## config.mk

```make
export PLATFORM = asap7
export DESIGN_NAME = ex_flags_stage
export DESIGN_NICKNAME = d
export VERILOG_FILES = /design/src/rtl/ex_flags_stage.sv
export SDC_FILE = /design/constraint.sdc
export NUM_CORES = 1
export LEC_CHECK = 0
export BUFFER_PORTS_ARGS = -buffer_cell BUFx2_ASAP7_75t_R
export CAP_MARGIN = 20
export CORE_MARGIN = 1.2
export CORE_UTILIZATION = 51
export CORNER = TC
export DETAILED_ROUTE_END_ITERATION = 7
export MAX_ROUTING_LAYER = M5
export PLACE_DENSITY_LB_ADDON = 0.05
export RECOVER_POWER = 100
export REMOVE_ABC_BUFFERS = 1
export SLEW_MARGIN = 25
export SYNTH_ARGS = -nofsm -noshare
export SYNTH_HDL_FRONTEND = slang
export SYNTH_SLANG_ARGS = --single-unit
export TNS_END_PERCENT = 30
```

## constraint.sdc

```tcl
# times in ps, capacitances in fF
create_clock -name clk -period 280 [get_ports clk]
set_input_delay 14 -clock clk [delete_from_list [all_inputs] [get_ports clk]]
set_output_delay 14 -clock clk [all_outputs]
set_load 2 [all_outputs]
```

## src/rtl/ex_flags_stage.sv

```systemverilog
// Execute-stage output register with a {Z,V,N} flag register and branch resolution.
// One register stage carries the ALU result to the next pipeline stage.
// The flag register updates only on accepted, flag-setting opcodes.
// A combinational branch decision is made against the flags.
// Optional feature, selected by the macro EX_FLAG_FWD_EN:
//   defined   - a branch checked in the same cycle as an accepted flag-setting op sees the new flags
//   undefined - branches see only the registered flags; upstream stalls on the flag hazard
module ex_flags_stage (
  input  logic        clk,
  input  logic        rst,
  input  logic        in_valid,
  input  logic [3:0]  aluop,
  input  logic [15:0] aluout,
  input  logic        err,
  input  logic [3:0]  dst_reg,
  input  logic        wr_en,
  input  logic        stall,
  input  logic        flush,
  input  logic        br_chk,
  input  logic [2:0]  br_cond,
  output logic        out_valid,
  output logic [15:0] out_result,
  output logic [3:0]  out_dst_reg,
  output logic        out_wr_en,
  output logic [2:0]  flags,
  output logic        br_taken
);

  // ALU opcodes
  localparam logic [3:0] OpAdd    = 4'd0;
  localparam logic [3:0] OpSub    = 4'd1;
  localparam logic [3:0] OpXor    = 4'd2;
  localparam logic [3:0] OpRed    = 4'd3;
  localparam logic [3:0] OpSll    = 4'd4;
  localparam logic [3:0] OpSra    = 4'd5;
  localparam logic [3:0] OpRor    = 4'd6;
  localparam logic [3:0] OpPaddsb = 4'd7;
  localparam logic [3:0] OpLlb    = 4'd8;
  localparam logic [3:0] OpLhb    = 4'd9;

  // Bit positions inside the flag register {Z,V,N}
  localparam int unsigned FlagZ = 2;
  localparam int unsigned FlagV = 1;
  localparam int unsigned FlagN = 0;

  // Update masks, one bit per flag
  localparam logic [2:0] MaskAll  = 3'b111;
  localparam logic [2:0] MaskZ    = 3'b100;
  localparam logic [2:0] MaskNone = 3'b000;

  // Branch condition codes
  localparam logic [2:0] CondNe  = 3'b000;
  localparam logic [2:0] CondEq  = 3'b001;
  localparam logic [2:0] CondGt  = 3'b010;
  localparam logic [2:0] CondLt  = 3'b011;
  localparam logic [2:0] CondGe  = 3'b100;
  localparam logic [2:0] CondLe  = 3'b101;
  localparam logic [2:0] CondOv  = 3'b110;
  localparam logic [2:0] CondAlw = 3'b111;

  logic        accept;
  logic        advance;
  logic [2:0]  upd_mask;
  logic [2:0]  calc_flags;
  logic [2:0]  new_flags;
  logic [2:0]  flags_d;
  logic [2:0]  eff_flags;
  logic        cond_true;

  logic        valid_q;
  logic [15:0] result_q;
  logic [3:0]  dst_q;
  logic        wr_en_q;
  logic [2:0]  flags_q;

  // Stage control: flush overrides stall, so a flushed cycle always advances
  always_comb begin
    advance = ~stall | flush;
    accept  = in_valid & ~stall & ~flush;
  end

  // Decode which flags the opcode is allowed to write
  always_comb begin
    upd_mask = MaskNone;
    case (aluop)
      OpAdd, OpSub:               upd_mask = MaskAll;
      OpXor, OpSll, OpSra, OpRor: upd_mask = MaskZ;
      OpRed, OpPaddsb, OpLlb,
      OpLhb:                      upd_mask = MaskNone;
      default:                    upd_mask = MaskNone;
    endcase
  end

  // Raw flags from the current ALU result, merged with the held bits by mask
  always_comb begin
    calc_flags        = 3'b000;
    calc_flags[FlagZ] = (aluout == 16'h0000);
    calc_flags[FlagV] = err;
    calc_flags[FlagN] = aluout[15];
    new_flags         = (flags_q & ~upd_mask) | (calc_flags & upd_mask);
    flags_d           = accept ? new_flags : flags_q;
  end

  // Flags seen by the branch evaluator
  always_comb begin
`ifdef EX_FLAG_FWD_EN
    eff_flags = flags_d;
`else
    eff_flags = flags_q;
`endif
  end

  // Branch condition evaluation against the effective flags
  always_comb begin
    cond_true = 1'b0;
    case (br_cond)
      CondNe:  cond_true = ~eff_flags[FlagZ];
      CondEq:  cond_true = eff_flags[FlagZ];
      CondGt:  cond_true = ~eff_flags[FlagZ] & ~eff_flags[FlagN];
      CondLt:  cond_true = eff_flags[FlagN];
      CondGe:  cond_true = eff_flags[FlagZ] | (~eff_flags[FlagZ] & ~eff_flags[FlagN]);
      CondLe:  cond_true = eff_flags[FlagZ] | eff_flags[FlagN];
      CondOv:  cond_true = eff_flags[FlagV];
      CondAlw: cond_true = 1'b1;
      default: cond_true = 1'b0;
    endcase
    br_taken = br_chk & ~rst & cond_true;
  end

  // Valid and write-enable: loaded on accept, cleared on any other advancing edge
  always_ff @(posedge clk) begin
    if (rst) begin
      valid_q <= 1'b0;
      wr_en_q <= 1'b0;
    end else if (advance) begin
      valid_q <= accept;
      wr_en_q <= accept & wr_en;
    end
  end

  // Result and destination: loaded only on accept, otherwise held
  always_ff @(posedge clk) begin
    if (rst) begin
      result_q <= 16'h0000;
      dst_q    <= 4'h0;
    end else if (accept) begin
      result_q <= aluout;
      dst_q    <= dst_reg;
    end
  end

  // Flag register: flags_d already folds in accept and the update mask
  always_ff @(posedge clk) begin
    if (rst) begin
      flags_q <= 3'b000;
    end else begin
      flags_q <= flags_d;
    end
  end

  // Drive registered outputs
  always_comb begin
    out_valid   = valid_q;
    out_result  = result_q;
    out_dst_reg = dst_q;
    out_wr_en   = wr_en_q;
    flags       = flags_q;
  end

endmodule

```

## asap7_excerpts/config.mk

```make
# Excerpt of asap7/config.mk
# The design's config.mk overrides what is set with ?=.
export DONT_USE_CELLS          = *x1p*_ASAP7* *xp*_ASAP7*
export DONT_USE_CELLS          += SDF* ICG*
export MIN_ROUTING_LAYER       ?= M2
export MIN_CLK_ROUTING_LAYER   ?= M4
export MAX_ROUTING_LAYER       ?= M7
```

## asap7_excerpts/tech.lef

```lef
# Excerpt of asap7/lef/asap7_tech_1x_201209.lef
LAYER M1
  TYPE ROUTING ;
  DIRECTION VERTICAL ;
  PITCH 0.036 ;
  WIDTH 0.018 ;
END M1
LAYER M2
  TYPE ROUTING ;
  DIRECTION HORIZONTAL ;
  WIDTH 0.018 ;
  PITCH 0.045 0.036 ;
END M2
LAYER M3
  TYPE ROUTING ;
  DIRECTION VERTICAL ;
  PITCH 0.036 ;
  WIDTH 0.018 ;
END M3
LAYER M4
  TYPE ROUTING ;
  DIRECTION HORIZONTAL ;
  PITCH 0.048 ;
  WIDTH 0.024 ;
END M4
LAYER M5
  TYPE ROUTING ;
  DIRECTION VERTICAL ;
  PITCH 0.048 ;
  WIDTH 0.024 ;
END M5
LAYER M6
  TYPE ROUTING ;
  DIRECTION HORIZONTAL ;
  PITCH 0.064 ;
  WIDTH 0.032 ;
END M6
LAYER M7
  TYPE ROUTING ;
  DIRECTION VERTICAL ;
  PITCH 0.064 ;
  WIDTH 0.032 ;
  TYPE ROUTING ;
  DIRECTION VERTICAL ;
END M7
# Excerpt of asap7/lef/asap7sc7p5t_28_R_1x_220121a.lef
SITE asap7sc7p5t
  CLASS CORE ;
  SIZE 0.054 BY 0.270 ;
END asap7sc7p5t
```

## asap7_excerpts/setRC.tcl

```tcl
# Excerpt of asap7/setRC.tcl
# kohm/um and fF/um, for estimates until the routed wires are extracted.
set_layer_rc -layer M2 -resistance 4.62311E-02 -capacitance 1.84542E-01
set_layer_rc -layer M3 -resistance 3.63251E-02 -capacitance 1.53955E-01
set_layer_rc -layer M4 -resistance 2.03083E-02 -capacitance 1.89434E-01
set_layer_rc -layer M5 -resistance 1.93005E-02 -capacitance 1.71593E-01
set_layer_rc -layer M6 -resistance 1.18619E-02 -capacitance 1.76146E-01
set_layer_rc -layer M7 -resistance 1.25311E-02 -capacitance 1.47030E-01
set_wire_rc -signal -resistance 3.23151E-02 -capacitance 1.73323E-01
set_wire_rc -clock -resistance 5.13971E-02 -capacitance 1.44549E-01
```

## asap7_excerpts/cells.lib

```liberty
/* Excerpt of the cell library that the flow read, with its values unchanged. Cells: for some kinds
   of gate, the type with the most total area after synthesis (run 1). It also covers part of the
   worst setup path after layout (run 1). Some of that path's arcs have their delay table, in full.
   The other tables are samples, cut to their first index points. All files have the units and
   conditions of the first. Everything else is left out. */
/* asap7/lib/NLDM/asap7sc7p5t_INVBUF_RVT_TT_nldm_220122.lib.gz */
library (asap7sc7p5t_INVBUF_RVT_TT_nldm_211120) {
  delay_model : table_lookup;
  capacitive_load_unit (1,ff);
  leakage_power_unit : "1pW";
  time_unit : "1ps";
  voltage_unit : "1V";
  nom_temperature : 25;
  nom_voltage : 0.7;
  operating_conditions (PVT_0P7V_25C) {
    process : 1;
    temperature : 25;
    voltage : 0.7;
  }
  lu_table_template (delay_template_7x7_x1) {
    variable_1 : input_net_transition;
    variable_2 : total_output_net_capacitance;
  }
  cell (BUFx2_ASAP7_75t_R) {
    area : 0.0729;
    pin (Y) {
      direction : output;
      function : "A";
      timing () {
        related_pin : "A";
        timing_sense : positive_unate;
        timing_type : combinational;
        cell_rise (delay_template_7x7_x1) {
          index_1 ("5, 10, 20, 40, 80, 160, 320");
          index_2 ("1.44, 2.88, 5.76, 11.52, 23.04, 46.08, 92.16");
          values ( \
            "17.1391, 20.4947, 26.5415, 38.1179, 60.9729, 106.576, 197.685", \
            "18.9382, 22.2233, 28.3809, 39.8884, 62.7182, 108.327, 199.436", \
            "22.2077, 25.515, 31.5351, 43.0399, 65.9169, 111.526, 202.637", \
            "27.6291, 31.04, 37.1229, 48.6769, 71.4952, 117.088, 208.215", \
            "34.9755, 38.488, 44.615, 56.2311, 79.1033, 124.755, 215.846", \
            "44.65, 48.4698, 54.6971, 66.3408, 89.2373, 135.164, 226.117", \
            "56.8816, 61.3067, 67.9985, 79.7046, 102.412, 148.057, 239.265" \
          );
        }
      }
    }
    pin (A) {
      direction : input;
      capacitance : 0.534279;
    }
  }
  cell (INVx1_ASAP7_75t_R) {
    area : 0.04374;
    leakage_power () {
      value : 51.1588;
    }
    pin (Y) {
      direction : output;
      function : "!A";
    }
    pin (A) {
      direction : input;
      capacitance : 0.619928;
    }
  }
}
/* asap7/lib/NLDM/asap7sc7p5t_OA_RVT_TT_nldm_211120.lib.gz */
library (asap7sc7p5t_OA_RVT_TT_nldm_211120) {
  lu_table_template (delay_template_7x7_x1) {
    variable_1 : input_net_transition;
    variable_2 : total_output_net_capacitance;
  }
  cell (OA211x2_ASAP7_75t_R) {
    area : 0.11664;
    leakage_power () {
      value : 158.446;
    }
    pin (Y) {
      direction : output;
      function : "(A1 * B * C) + (A2 * B * C)";
      timing () {
        related_pin : "A1";
        timing_sense : positive_unate;
        timing_type : combinational;
        cell_fall (delay_template_7x7_x1) {
          index_1 ("5, 10, 20, 40, 80, 160, 320");
          index_2 ("1.44, 2.88, 5.76, 11.52, 23.04, 46.08, 92.16");
          values ( \
            "31.6938, 35.6554, 42.0302, 52.7124, 72.2372, 110.007, 185.073", \
            "32.9037, 36.8356, 43.1907, 53.9317, 73.4667, 111.25, 186.32", \
            "35.2463, 39.199, 45.577, 56.3209, 75.8527, 113.639, 188.727", \
            "40.2139, 44.1153, 50.442, 61.1515, 80.6132, 118.37, 193.433", \
            "48.3965, 52.5205, 59.0482, 69.9597, 89.5937, 127.371, 202.461", \
            "60.8467, 65.2466, 72.212, 83.4145, 103.251, 141.152, 216.111", \
            "79.1542, 84.0003, 91.4312, 103.116, 123.28, 161.336, 236.476" \
          );
        }
      }
    }
    pin (A1) {
      direction : input;
      capacitance : 0.488092;
    }
    pin (A2) {
      direction : input;
      capacitance : 0.516908;
    }
    pin (B) {
      direction : input;
      capacitance : 0.393812;
    }
    pin (C) {
      direction : input;
      capacitance : 0.404454;
    }
  }
}
/* asap7/lib/NLDM/asap7sc7p5t_SEQ_RVT_TT_nldm_220123.lib */
library (asap7sc7p5t_SEQ_RVT_TT_nldm_220123) {
  power_lut_template (passive_power_template_7x1) {
    variable_1 : input_transition_time;
  }
  cell (DFFHQNx1_ASAP7_75t_R) {
    area : 0.2916;
    leakage_power () {
      value : 229.737;
    }
    pin (QN) {
      direction : output;
      function : "IQN";
    }
    pin (CLK) {
      direction : input;
      capacitance : 0.474736;
      internal_power () {
        when : "(!D * !QN)";
        fall_power (passive_power_template_7x1) {
          index_1 ("5, 10");
          values ( \
            "0.573837, 0.570405" \
          );
        }
      }
    }
    pin (D) {
      direction : input;
      capacitance : 0.558822;
    }
    ff (IQN,IQNN) {
      clocked_on : "CLK";
      next_state : "!D";
    }
  }
}
/* asap7/lib/NLDM/asap7sc7p5t_SIMPLE_RVT_TT_nldm_211120.lib.gz */
library (asap7sc7p5t_SIMPLE_RVT_TT_nldm_211120) {
  lu_table_template (delay_template_7x7_x1) {
    variable_1 : input_net_transition;
    variable_2 : total_output_net_capacitance;
  }
  cell (NAND2x1_ASAP7_75t_R) {
    area : 0.08748;
    leakage_power () {
      value : 91.2355;
    }
    pin (Y) {
      direction : output;
      function : "(!A) + (!B)";
    }
    pin (A) {
      direction : input;
      capacitance : 0.990183;
    }
    pin (B) {
      direction : input;
      capacitance : 0.990331;
    }
  }
  cell (OR5x1_ASAP7_75t_R) {
    area : 0.11664;
    pin (Y) {
      direction : output;
      function : "(A) + (B) + (C) + (D) + (E)";
      timing () {
        related_pin : "D";
        timing_sense : positive_unate;
        timing_type : combinational;
        cell_fall (delay_template_7x7_x1) {
          index_1 ("5, 10, 20, 40, 80, 160, 320");
          index_2 ("0.72, 1.44, 2.88, 5.76, 11.52, 23.04, 46.08");
          values ( \
            "44.6908, 49.2115, 56.4954, 68.3549, 88.8618, 127.063, 201.907", \
            "45.8259, 50.3696, 57.6235, 69.4994, 90.048, 128.197, 203.048", \
            "47.8468, 52.3726, 59.6515, 71.5095, 92.0576, 130.219, 205.047", \
            "51.3961, 55.9351, 63.1926, 75.0521, 95.6129, 133.757, 208.621", \
            "56.8545, 61.5112, 68.937, 80.9289, 101.544, 139.736, 214.59", \
            "64.6444, 69.4907, 77.1637, 89.4684, 110.467, 149.096, 224.027", \
            "76.0607, 81.3462, 89.5397, 102.439, 123.923, 162.694, 238.036" \
          );
        }
      }
    }
    pin (A) {
      direction : input;
      capacitance : 0.516661;
    }
    pin (B) {
      direction : input;
      capacitance : 0.469667;
    }
    pin (C) {
      direction : input;
      capacitance : 0.468006;
    }
    pin (D) {
      direction : input;
      capacitance : 0.468636;
    }
    pin (E) {
      direction : input;
      capacitance : 0.505944;
    }
  }
}
```

# Yosys cells after proc, flatten, opt, wreduce, memory -nomap -nowiden
# Memories as Yosys holds them, arrays and structs flattened.
# Index checks and enable logic that the tools add are counted.
dict set report classes {
  n_eq_ne 7
  muxes 1
  bitwise_logic 18
  reduce_logical 2
}
# cell n
set ops {}
lappend ops {{$logic_not 16->1} 1}
lappend ops {{$eq 3x3->1 const B} 4}
lappend ops {{$pmux 1 s8} 1}
lappend ops {{$and 1x1->1} 6}
lappend ops {{$and 3x3->3} 2}
lappend ops {{$eq 3x2->1 const B} 2}
lappend ops {{$not 1->1} 5}
lappend ops {{$eq 3x1->1 const B} 1}
lappend ops {{$logic_not 3->1} 1}
lappend ops {{$not 3->3} 1}
lappend ops {{$or 1x1->1} 3}
lappend ops {{$or 3x3->3} 1}
dict set report totals {
  register_bits 25
  mem_bits_ro 48
  input_bits 35
  out_inout_bits 26
  wordCells 34
  n_memories 1
}
# name words word_bits read_ports rd_ports_with_merged_regs wr line
set memory_table {}
lappend memory_table {{(no name shown)} 16 3 1 0 0 85} ;# case (aluop)

# Longest topological paths before layout
# Gate-level depths: netlist (run 1).
dict set report depth {
  word_depth 5
  mapped_depth 5
  depth_no_buf 4
}

# Worst setup path before layout (run 1)
# OpenSTA, ideal clock, no wires.
dict set report synth_path {
  kind {reg-to-output}
  start {register flags_q[2] (netlist: flags[2])}
  end {output br_taken}
  t_arrival_ps 158.3
  required_ps 266.0
  path_slack_ps 107.7
  stages_incl_launch_ff 5
  n_path_buf 0
  path_cell_list {DFFHQNx1 INVx1 AO21x1 OR4x1 OAI21x1}
}
dict set report synth_via {
  elab_chain_cells 5
  word_cells_on_any_way 6
  cone_classes {mux (1); bitwise (5)}
}
# element line
set synth_lines {}
lappend synth_lines {{from (decl)} 74} ;# logic [2:0] flags_q;
lappend synth_lines {{from (signal assigned)} 157} ;# flags_q <= flags_d;
lappend synth_lines {{$not 1->1} {117, 119, 121}}
lappend synth_lines {{$and 1x1->1} {119, 121}}
lappend synth_lines {{$or 1x1->1} 121} ;# CondGe: cond_true = eff_flags[FlagZ] | (~eff_flags[FlagZ] & ~eff_flags[FlagN]);
lappend synth_lines {{$pmux 1 s8 (*)} 116} ;# case (br_cond)
lappend synth_lines {{$and 1x1->1 (*)} 127} ;# br_taken = br_chk & ~rst & cond_true;
lappend synth_lines {{to (decl)} 26} ;# output logic br_taken
# Every way passes the cells marked *; elsewhere a longest branch is shown, timed or not.

# Worst setup path after layout (run 1)
dict set report layout_path {
  start {register flags_q[0] (netlist: flags[0])}
  end {output br_taken}
}
dict set report layout_via {
  elab_chain_cells 5
  word_cells_on_any_way 6
  cone_classes {mux (1); bitwise (5)}
}
# element line
set layout_lines {}
lappend layout_lines {{$not 1->1} {119, 121}}
lappend layout_lines {{$and 1x1->1} {119, 121}}
lappend layout_lines {{$or 1x1->1} 121}
lappend layout_lines {{$pmux 1 s8 (*)} 116}
lappend layout_lines {{$and 1x1->1 (*)} 127}
# Marked as above.

# Use of the excerpt's cells after synthesis (run 1)
# cell n area_um2
set synth_cell_usage {}
lappend synth_cell_usage {DFFHQNx1 25 7.290}
lappend synth_cell_usage {OA211x2 23 2.683}
lappend synth_cell_usage {NAND2x1 23 2.012}
lappend synth_cell_usage {INVx1 31 1.356}
lappend synth_cell_usage {OR5x1 3 0.350}
lappend synth_cell_usage {BUFx2 4 0.292}
lappend synth_cell_usage {{types not in the excerpt (11)} 25 2.435}
lappend synth_cell_usage {{all cells} 134 16.417}

# Cell delays on the worst setup path of the routed design (run 1)
# With extracted wires. A load is pins plus wire; the timer also models wire resistance, so a delay can differ from the table's value at that load.
dict set report layout_launch {
  kind {reg-to-output}
  launch_clock_arrival_ps 50.2
}
# cell arc edge_in_out input_wire_delay_ps input_transition_ps load_fF cell_delay_ps
set layout_path_arcs {}
lappend layout_path_arcs {DFFHQNx1 {CLK to QN} {rise to fall} 0.0 42.5 3.02 70.6}
lappend layout_path_arcs {OA211x2 {A1 to Y} {fall to fall} 0.1 36.3 0.54 36.8}
lappend layout_path_arcs {OR5x1 {D to Y} {fall to fall} 0.0 12.4 1.38 50.4}
lappend layout_path_arcs {OAI21x1 {B to Y} {fall to rise} 0.1 21.2 0.57 9.8}
lappend layout_path_arcs {BUFx2 {A to Y} {rise to rise} 0.0 14.0 2.19 21.9}
dict set report layout_capture {
  t_arrival_ps 240.2
  required_ps 266.0
  path_slack_ps 25.8
}

==> results of run 1 <==
## how the worst max path moves through the flow
stage                           to  slack (ps)  depth (start not counted)      start
floorplan           out_dst_reg[0]          36                          3   in_valid
CTS                       br_taken          25                          4   flags[0]
global route              br_taken          18                          4   flags[0]
global placement          flags[2]          89                          5  aluout[7]
finish                    br_taken          26                          4   flags[0]
detailed placement        flags[2]          88                          5  aluout[7]
## per-layer routing
metal  wire length [um]  global-route usage (%)
M6                    0                       -
M5                   41                    4.83
M3                  172                    14.2
M7                    0                       -
M2                  137                    14.2
M4                   23                    1.92
## placed cells by master (no fill, tap or decap)
cell type,n
OAI21x1,1
BUFx24,1
OA211x2,23
AO22x1,1
AND2x2,3
AO21x1,3
AND3x1,3
OR5x1,3
OA21x2,1
INVx1,31
NAND2x1,23
OR4x1,6
BUFx2,89
DFFHQNx1,25
NAND3x1,1
NOR2x1,2
OR3x1,2
## metrics by stage
step           total power, W  area, um2  setup WS [ps]  util, %
6_report             0.000238       24.0           25.8     79.3
5_1_grt              0.000244       24.0           18.2     79.3
4_1_cts              0.000239       24.1           25.3     79.5
3_5_place_dp         0.000157       21.6           87.8     71.3
3_3_place_gp         0.000157       21.6           88.9     71.3
2_1_floorplan        0.000140       16.0           36.0        -
## power breakdown
group,switching [W],internal (W)
registers,0.00000327,0.000111
logic,0.0000192,0.0000247
clock network,0.0000336,0.0000464
total,0.0000560,0.000182
## layout make-up
class | count | area share (%)
clock buffers | 4 | 2.73
repair buffers | 86 | 26.1
multi-input cells | 72 | 30.4
inverters | 31 | 5.64
well taps | 40 | 4.85
flip-flops and latches | 25 | 30.3
## logic make-up (layout without fill, tap and decap cells)
kind of cell           count (synthesis)  after routing  share of synthesized area [%]
AOI/OAI and AO/OA                     29             29                           20.1
buffers and inverters                 37            121                           11.1
DFF                                   25             25                           44.4
and+or+nand+nor                       43             43                           24.4
## critical path, stage by stage, from the launching register on
cell and delay (ps):
DFFHQNx1 71, OA211x2 37, OR5x1 50, OAI21x1 10, BUFx2 22
## timing repair
item,in CTS,in global routing
setup buffers,0,0
endpoints found under the hold margin,25,0
hold buffers,25,0
==> flow_metrics.py, run 1 <==
metrics = {
    "floorplan": {
        "num_rows": 20,
        "die_area_um2": 65.2,
        "initial_core_util_pct": 54.1,
        "core-area_um2": 30.3,
        "fp.dieW_um": 8.07,
        "die_h_um": 8.07,
        "io_pins": 61,
    },
    "setup_path": {
        "r2r_cells": 4,
        "crit_type": "reg2out",
        "r2r_end": "out_wr_en",
        "required_ps": 266,
        "critPathLaunchType": "flip-flop",
        "path_max_fanout": 4,
        "r2r-start": "out_wr_en",
        "worstPathArrival_ps": 240,
        "reg2reg_setup_slack_ps": 145,
        "setup.worst_path.end_class": "output port",
    },
    "sta": {
        "clock.fmax_ghz": 3.93,
        "finalCritPeriodShare_pct": 90.8,
        "fin_crit_ps": 254,
        "clock_skew_ps": 0,
        "timing.hold.ws_ps": 1.28,
        "tns_ps": 0,
        "relSlewSlack_pct": 46.7,
        "final_hold_viol_count": 0,
        "final_max_slew_viol_count": 0,
        "rsz0062_at_grt": "no",
        "setup_viol": 0,
        "worst_pin_slew_ps": 171,
    },
    "grt": {
        "grt_overflow": 0,
        "grt_use_total_pct": 9.33,
        "grt_max_degree": 41,
        "grt_pass1_wl_um": 633,
        "grt_pass1_vias": 1534,
    },
    "run_status": {
        "status": "finished clean",
    },
    "detailed_routing": {
        "drcViolationCount": 0,
        "vias": 1483,
        "ant_nets": 0,
        "drtIter0Drc": 40,
        "via_per_inst": 5.75,
        "dr.pass1.iters": 3,
        "wl_per_cell_um": 1.45,
        "drt-total-wl_um": 374,
    },
    "clock_network": {
        "post_cts_resized": 0,
        "cts_tree": "built",
        "htreeDepth": 1,
        "cts.sinks": 25,
        "clk_pin_slew_ps": 42,
        "clk_latency_ps": 50,
        "cts_buffers": 3,
        "cts_buffer_depth": 2,
        "cts_root_buf": "BUFx2",
    },
    "min_path": {
        "min_path_type": "in2reg",
        "min_from": "stall",
        "hold_depth": 3,
        "whs_endpoint": "out_valid",
    },
    "yosys": {
        "synth-seq-cells": 25,
        "synthCells": 134,
        "synth_ff_type": "DFFHQNx1",
        "yosysWarnings": 1,
        "synth_area_um2": 16.4,
        "synth-seq-area-share_pct": 44.4,
        "post-synth-top-count-cell": "INVx1",
        "ys_types": 17,
        "synthTopCellsByCount": "INVx1 (31), DFFHQNx1 (25), NAND2x1 (23), OA211x2 (23), OR4x1 (6)",
        "yosysTopAreaCell": "DFFHQNx1",
        "synthArstFlopShare_pct": 0,
        "synthDominantCellAreaShare_pct": 44.4,
        "ys_top_cells_by_area": "DFFHQNx1 (44%), OA211x2 (16%), NAND2x1 (12%)",
        "synth_area_per_cell_um2": 0.123,
    },
    "layout": {
        "regArea_um2": 7.29,
        "fillCellCount": 165,
        "largest_reg_flops": 16,
        "area_delta_synth_final_pct": 46.4,
        "fin_nets": 254,
        "fin_cells": 258,
        "antenna_cells": 0,
        "multiInputGateArea_um2": 7.30,
        "drive_gt1_share_pct": 53.7,
    },
    "placed_design": {
        "dpl.hpwl_um": 279,
        "placed_cells": 229,
        "port_buffers": 60,
        "routabilityCongestion": 0.491,
    },
    "pwr": {
        "vdd_drop_max_mv": 6.93,
        "power_density_mw_per_mm2": 9900,
        "leakage_nw": 21.4,
    },
    "run": {
        "drv_cap": 0,
    },
}
(Power assumes the default switching activity.)
==> inputs of run 2 (changes only) <==
--- a/config.mk
+++ b/config.mk
@@ -11,6 +11,7 @@
 export CORE_UTILIZATION = 51
 export CORNER = TC
 export DETAILED_ROUTE_END_ITERATION = 7
+export GPL_TIMING_DRIVEN = 0
 export MAX_ROUTING_LAYER = M5
 export PLACE_DENSITY_LB_ADDON = 0.05
 export RECOVER_POWER = 100
==> flow_metrics.py, run 2 (same netlist as run 1, synthesis figures left out) <==
metrics = {
    "layout": {
        "area_delta_synth_final_pct": 45.9,
        "final_common_cell": "BUFx2",
        "post-route-util_pct": 79.0,
        "drive_gt1_share_pct": 54.1,
        "fillCellCount": 168,
        "antenna_cells": 0,
        "fin_nets": 256,
        "largest_reg_flops": 16,
        "final_cell_mix": "BUFx2 (91), INVx1 (31), DFFHQNx1 (25), OA211x2 (23), NAND2x1 (23)",
    },
    "clock_network": {
        "post_cts_resized": 0,
        "htreeDepth": 1,
        "cts_buffer_depth": 2,
        "cts_tree": "built",
        "cts_root_buf": "BUFx2",
        "cts_setup_buffers": 0,
        "hold_buffers": 25,
        "cts_buffers": 3,
        "clk_latency_ps": 49,
        "cts.sinks": 25,
        "clk_pin_slew_ps": 40,
    },
    "floorplan": {
        "die_h_um": 8.07,
        "initial_core_util_pct": 54.1,
        "fp.dieW_um": 8.07,
        "num_rows": 20,
        "die_area_um2": 65.2,
        "io_pins": 61,
        "core-area_um2": 30.3,
    },
    "sta": {
        "timing.hold.ws_ps": 1.67,
        "fin_crit_ps": 254,
        "clock.fmax_ghz": 3.93,
        "finalCritPeriodShare_pct": 90.8,
        "final_max_slew_viol_count": 0,
        "clock_skew_ps": 0,
        "rsz0062_at_grt": "no",
        "relSlewSlack_pct": 60.2,
        "setup_viol": 0,
        "final_hold_viol_count": 0,
        "worst_pin_slew_ps": 127,
        "finalWorstSetupSlack_ps": 25.7,
    },
    "min_path": {
        "min_from": "stall",
        "hold_depth": 3,
        "min_path_type": "in2reg",
        "whs_endpoint": "out_valid",
    },
    "setup_path": {
        "reg2reg_setup_slack_ps": 150,
        "r2r_end": "flags[2]",
        "r2r_cells": 3,
        "crit_type": "reg2out",
        "worstPathCellList": "OA211x2, OR5x1, OAI21x1, BUFx2",
        "r2r-start": "flags[2]",
        "path_max_fanout": 3,
        "path_depth": 4,
        "crit_buf_inv": 1,
        "max_stage_delay_ps": 65,
        "slowest_stage": "DFFHQNx1",
        "required_ps": 266,
        "worstPathArrival_ps": 240,
        "critPathLaunchType": "flip-flop",
        "crit_family": "flip-flops",
        "setup.worst_path.end_class": "output port",
    },
    "placed_design": {
        "routabilityCongestion": 0.499,
        "dpl.hpwl_um": 283,
        "port_buffers": 60,
        "dp_slack_ps": 59.7,
    },
    "detailed_routing": {
        "via_per_inst": 5.53,
        "ant_nets": 0,
        "wl_per_cell_um": 1.42,
        "drtIter0Drc": 24,
        "drt-total-wl_um": 369,
        "dr.pass1.iters": 3,
        "drcViolationCount": 0,
        "vias": 1437,
    },
    "grt": {
        "grt_overflow": 0,
        "grt_max_degree": 24,
        "grt_pass1_wl_um": 596,
        "grt_use_total_pct": 8.95,
        "grt_pass1_vias": 1473,
    },
    "pwr": {
        "power_density_mw_per_mm2": 8990,
        "leakage_nw": 21.2,
        "vdd_drop_max_mv": 6.10,
    },
    "run_status": {
        "status": "finished clean",
    },
    "run": {
        "drv_cap": 0,
    },
}
-- run 2: changes by cell type in the layout (fill, tap and decap cells not counted), sizes merged --
cell and change:
BUF +2
-- run 2: area by class of cell --
class                           count  area (um2)  share of cell area (%)
Sequential cell                    25        7.29                    30.4
Timing Repair Buffer               88        6.42                    26.8
Tap cell                           40        1.17                    4.87
Clock buffer                        4       0.423                    1.77
Multi-Input combinational cell     72        7.30                    30.5
Inverter                           31        1.36                    5.66
-- run 2: routing by layer --
layer	wire length [um]	global-route usage (%)
M7	0	-
M6	0	-
M5	35	4.83
M4	30	2.29
M3	170	13.7
M2	133	13.0
-- run 2: worst max-delay path by stage --
stage / startpoint / slack [ps] / to
final: flags[2] / 26 / br_taken
after detailed placement: in_valid / 60 / out_result[10]
after CTS: flags[2] / 25 / br_taken
after global routing: flags[2] / 18 / br_taken
after global placement: in_valid / -5 / out_dst_reg[1]
after floorplan: in_valid / 36 / out_dst_reg[0]
-- run 2: where the power goes --
group / total [W] / switching (W) / internal, W
Sequential: 0.000114 / 0.00000329 / 0.000111
Clock: 0.0000575 / 0.0000314 / 0.0000261
Combinational: 0.0000438 / 0.0000190 / 0.0000248
-- run 2: worst min-delay path, stage by stage --
cell and delay [ps]:
BUFx2 20, AO21x1 20, AND2x2 18
-- run 2: stage by stage --
| stage | setup TNS, ps | instances | cell area, um2 | power, W |
|---|---|---|---|---|
| final | 0 | 260 | 24.0 | 0.000215 |
| after CTS | 0 | 260 | 24.2 | 0.000217 |
| after floorplan | 0 | 128 | 16.0 | 0.000140 |
| after global routing | 0 | 260 | 24.0 | 0.000222 |
| after global placement | -83.9 | 228 | 21.5 | 0.000157 |
| after detailed placement | 0 | 231 | 21.9 | 0.000158 |
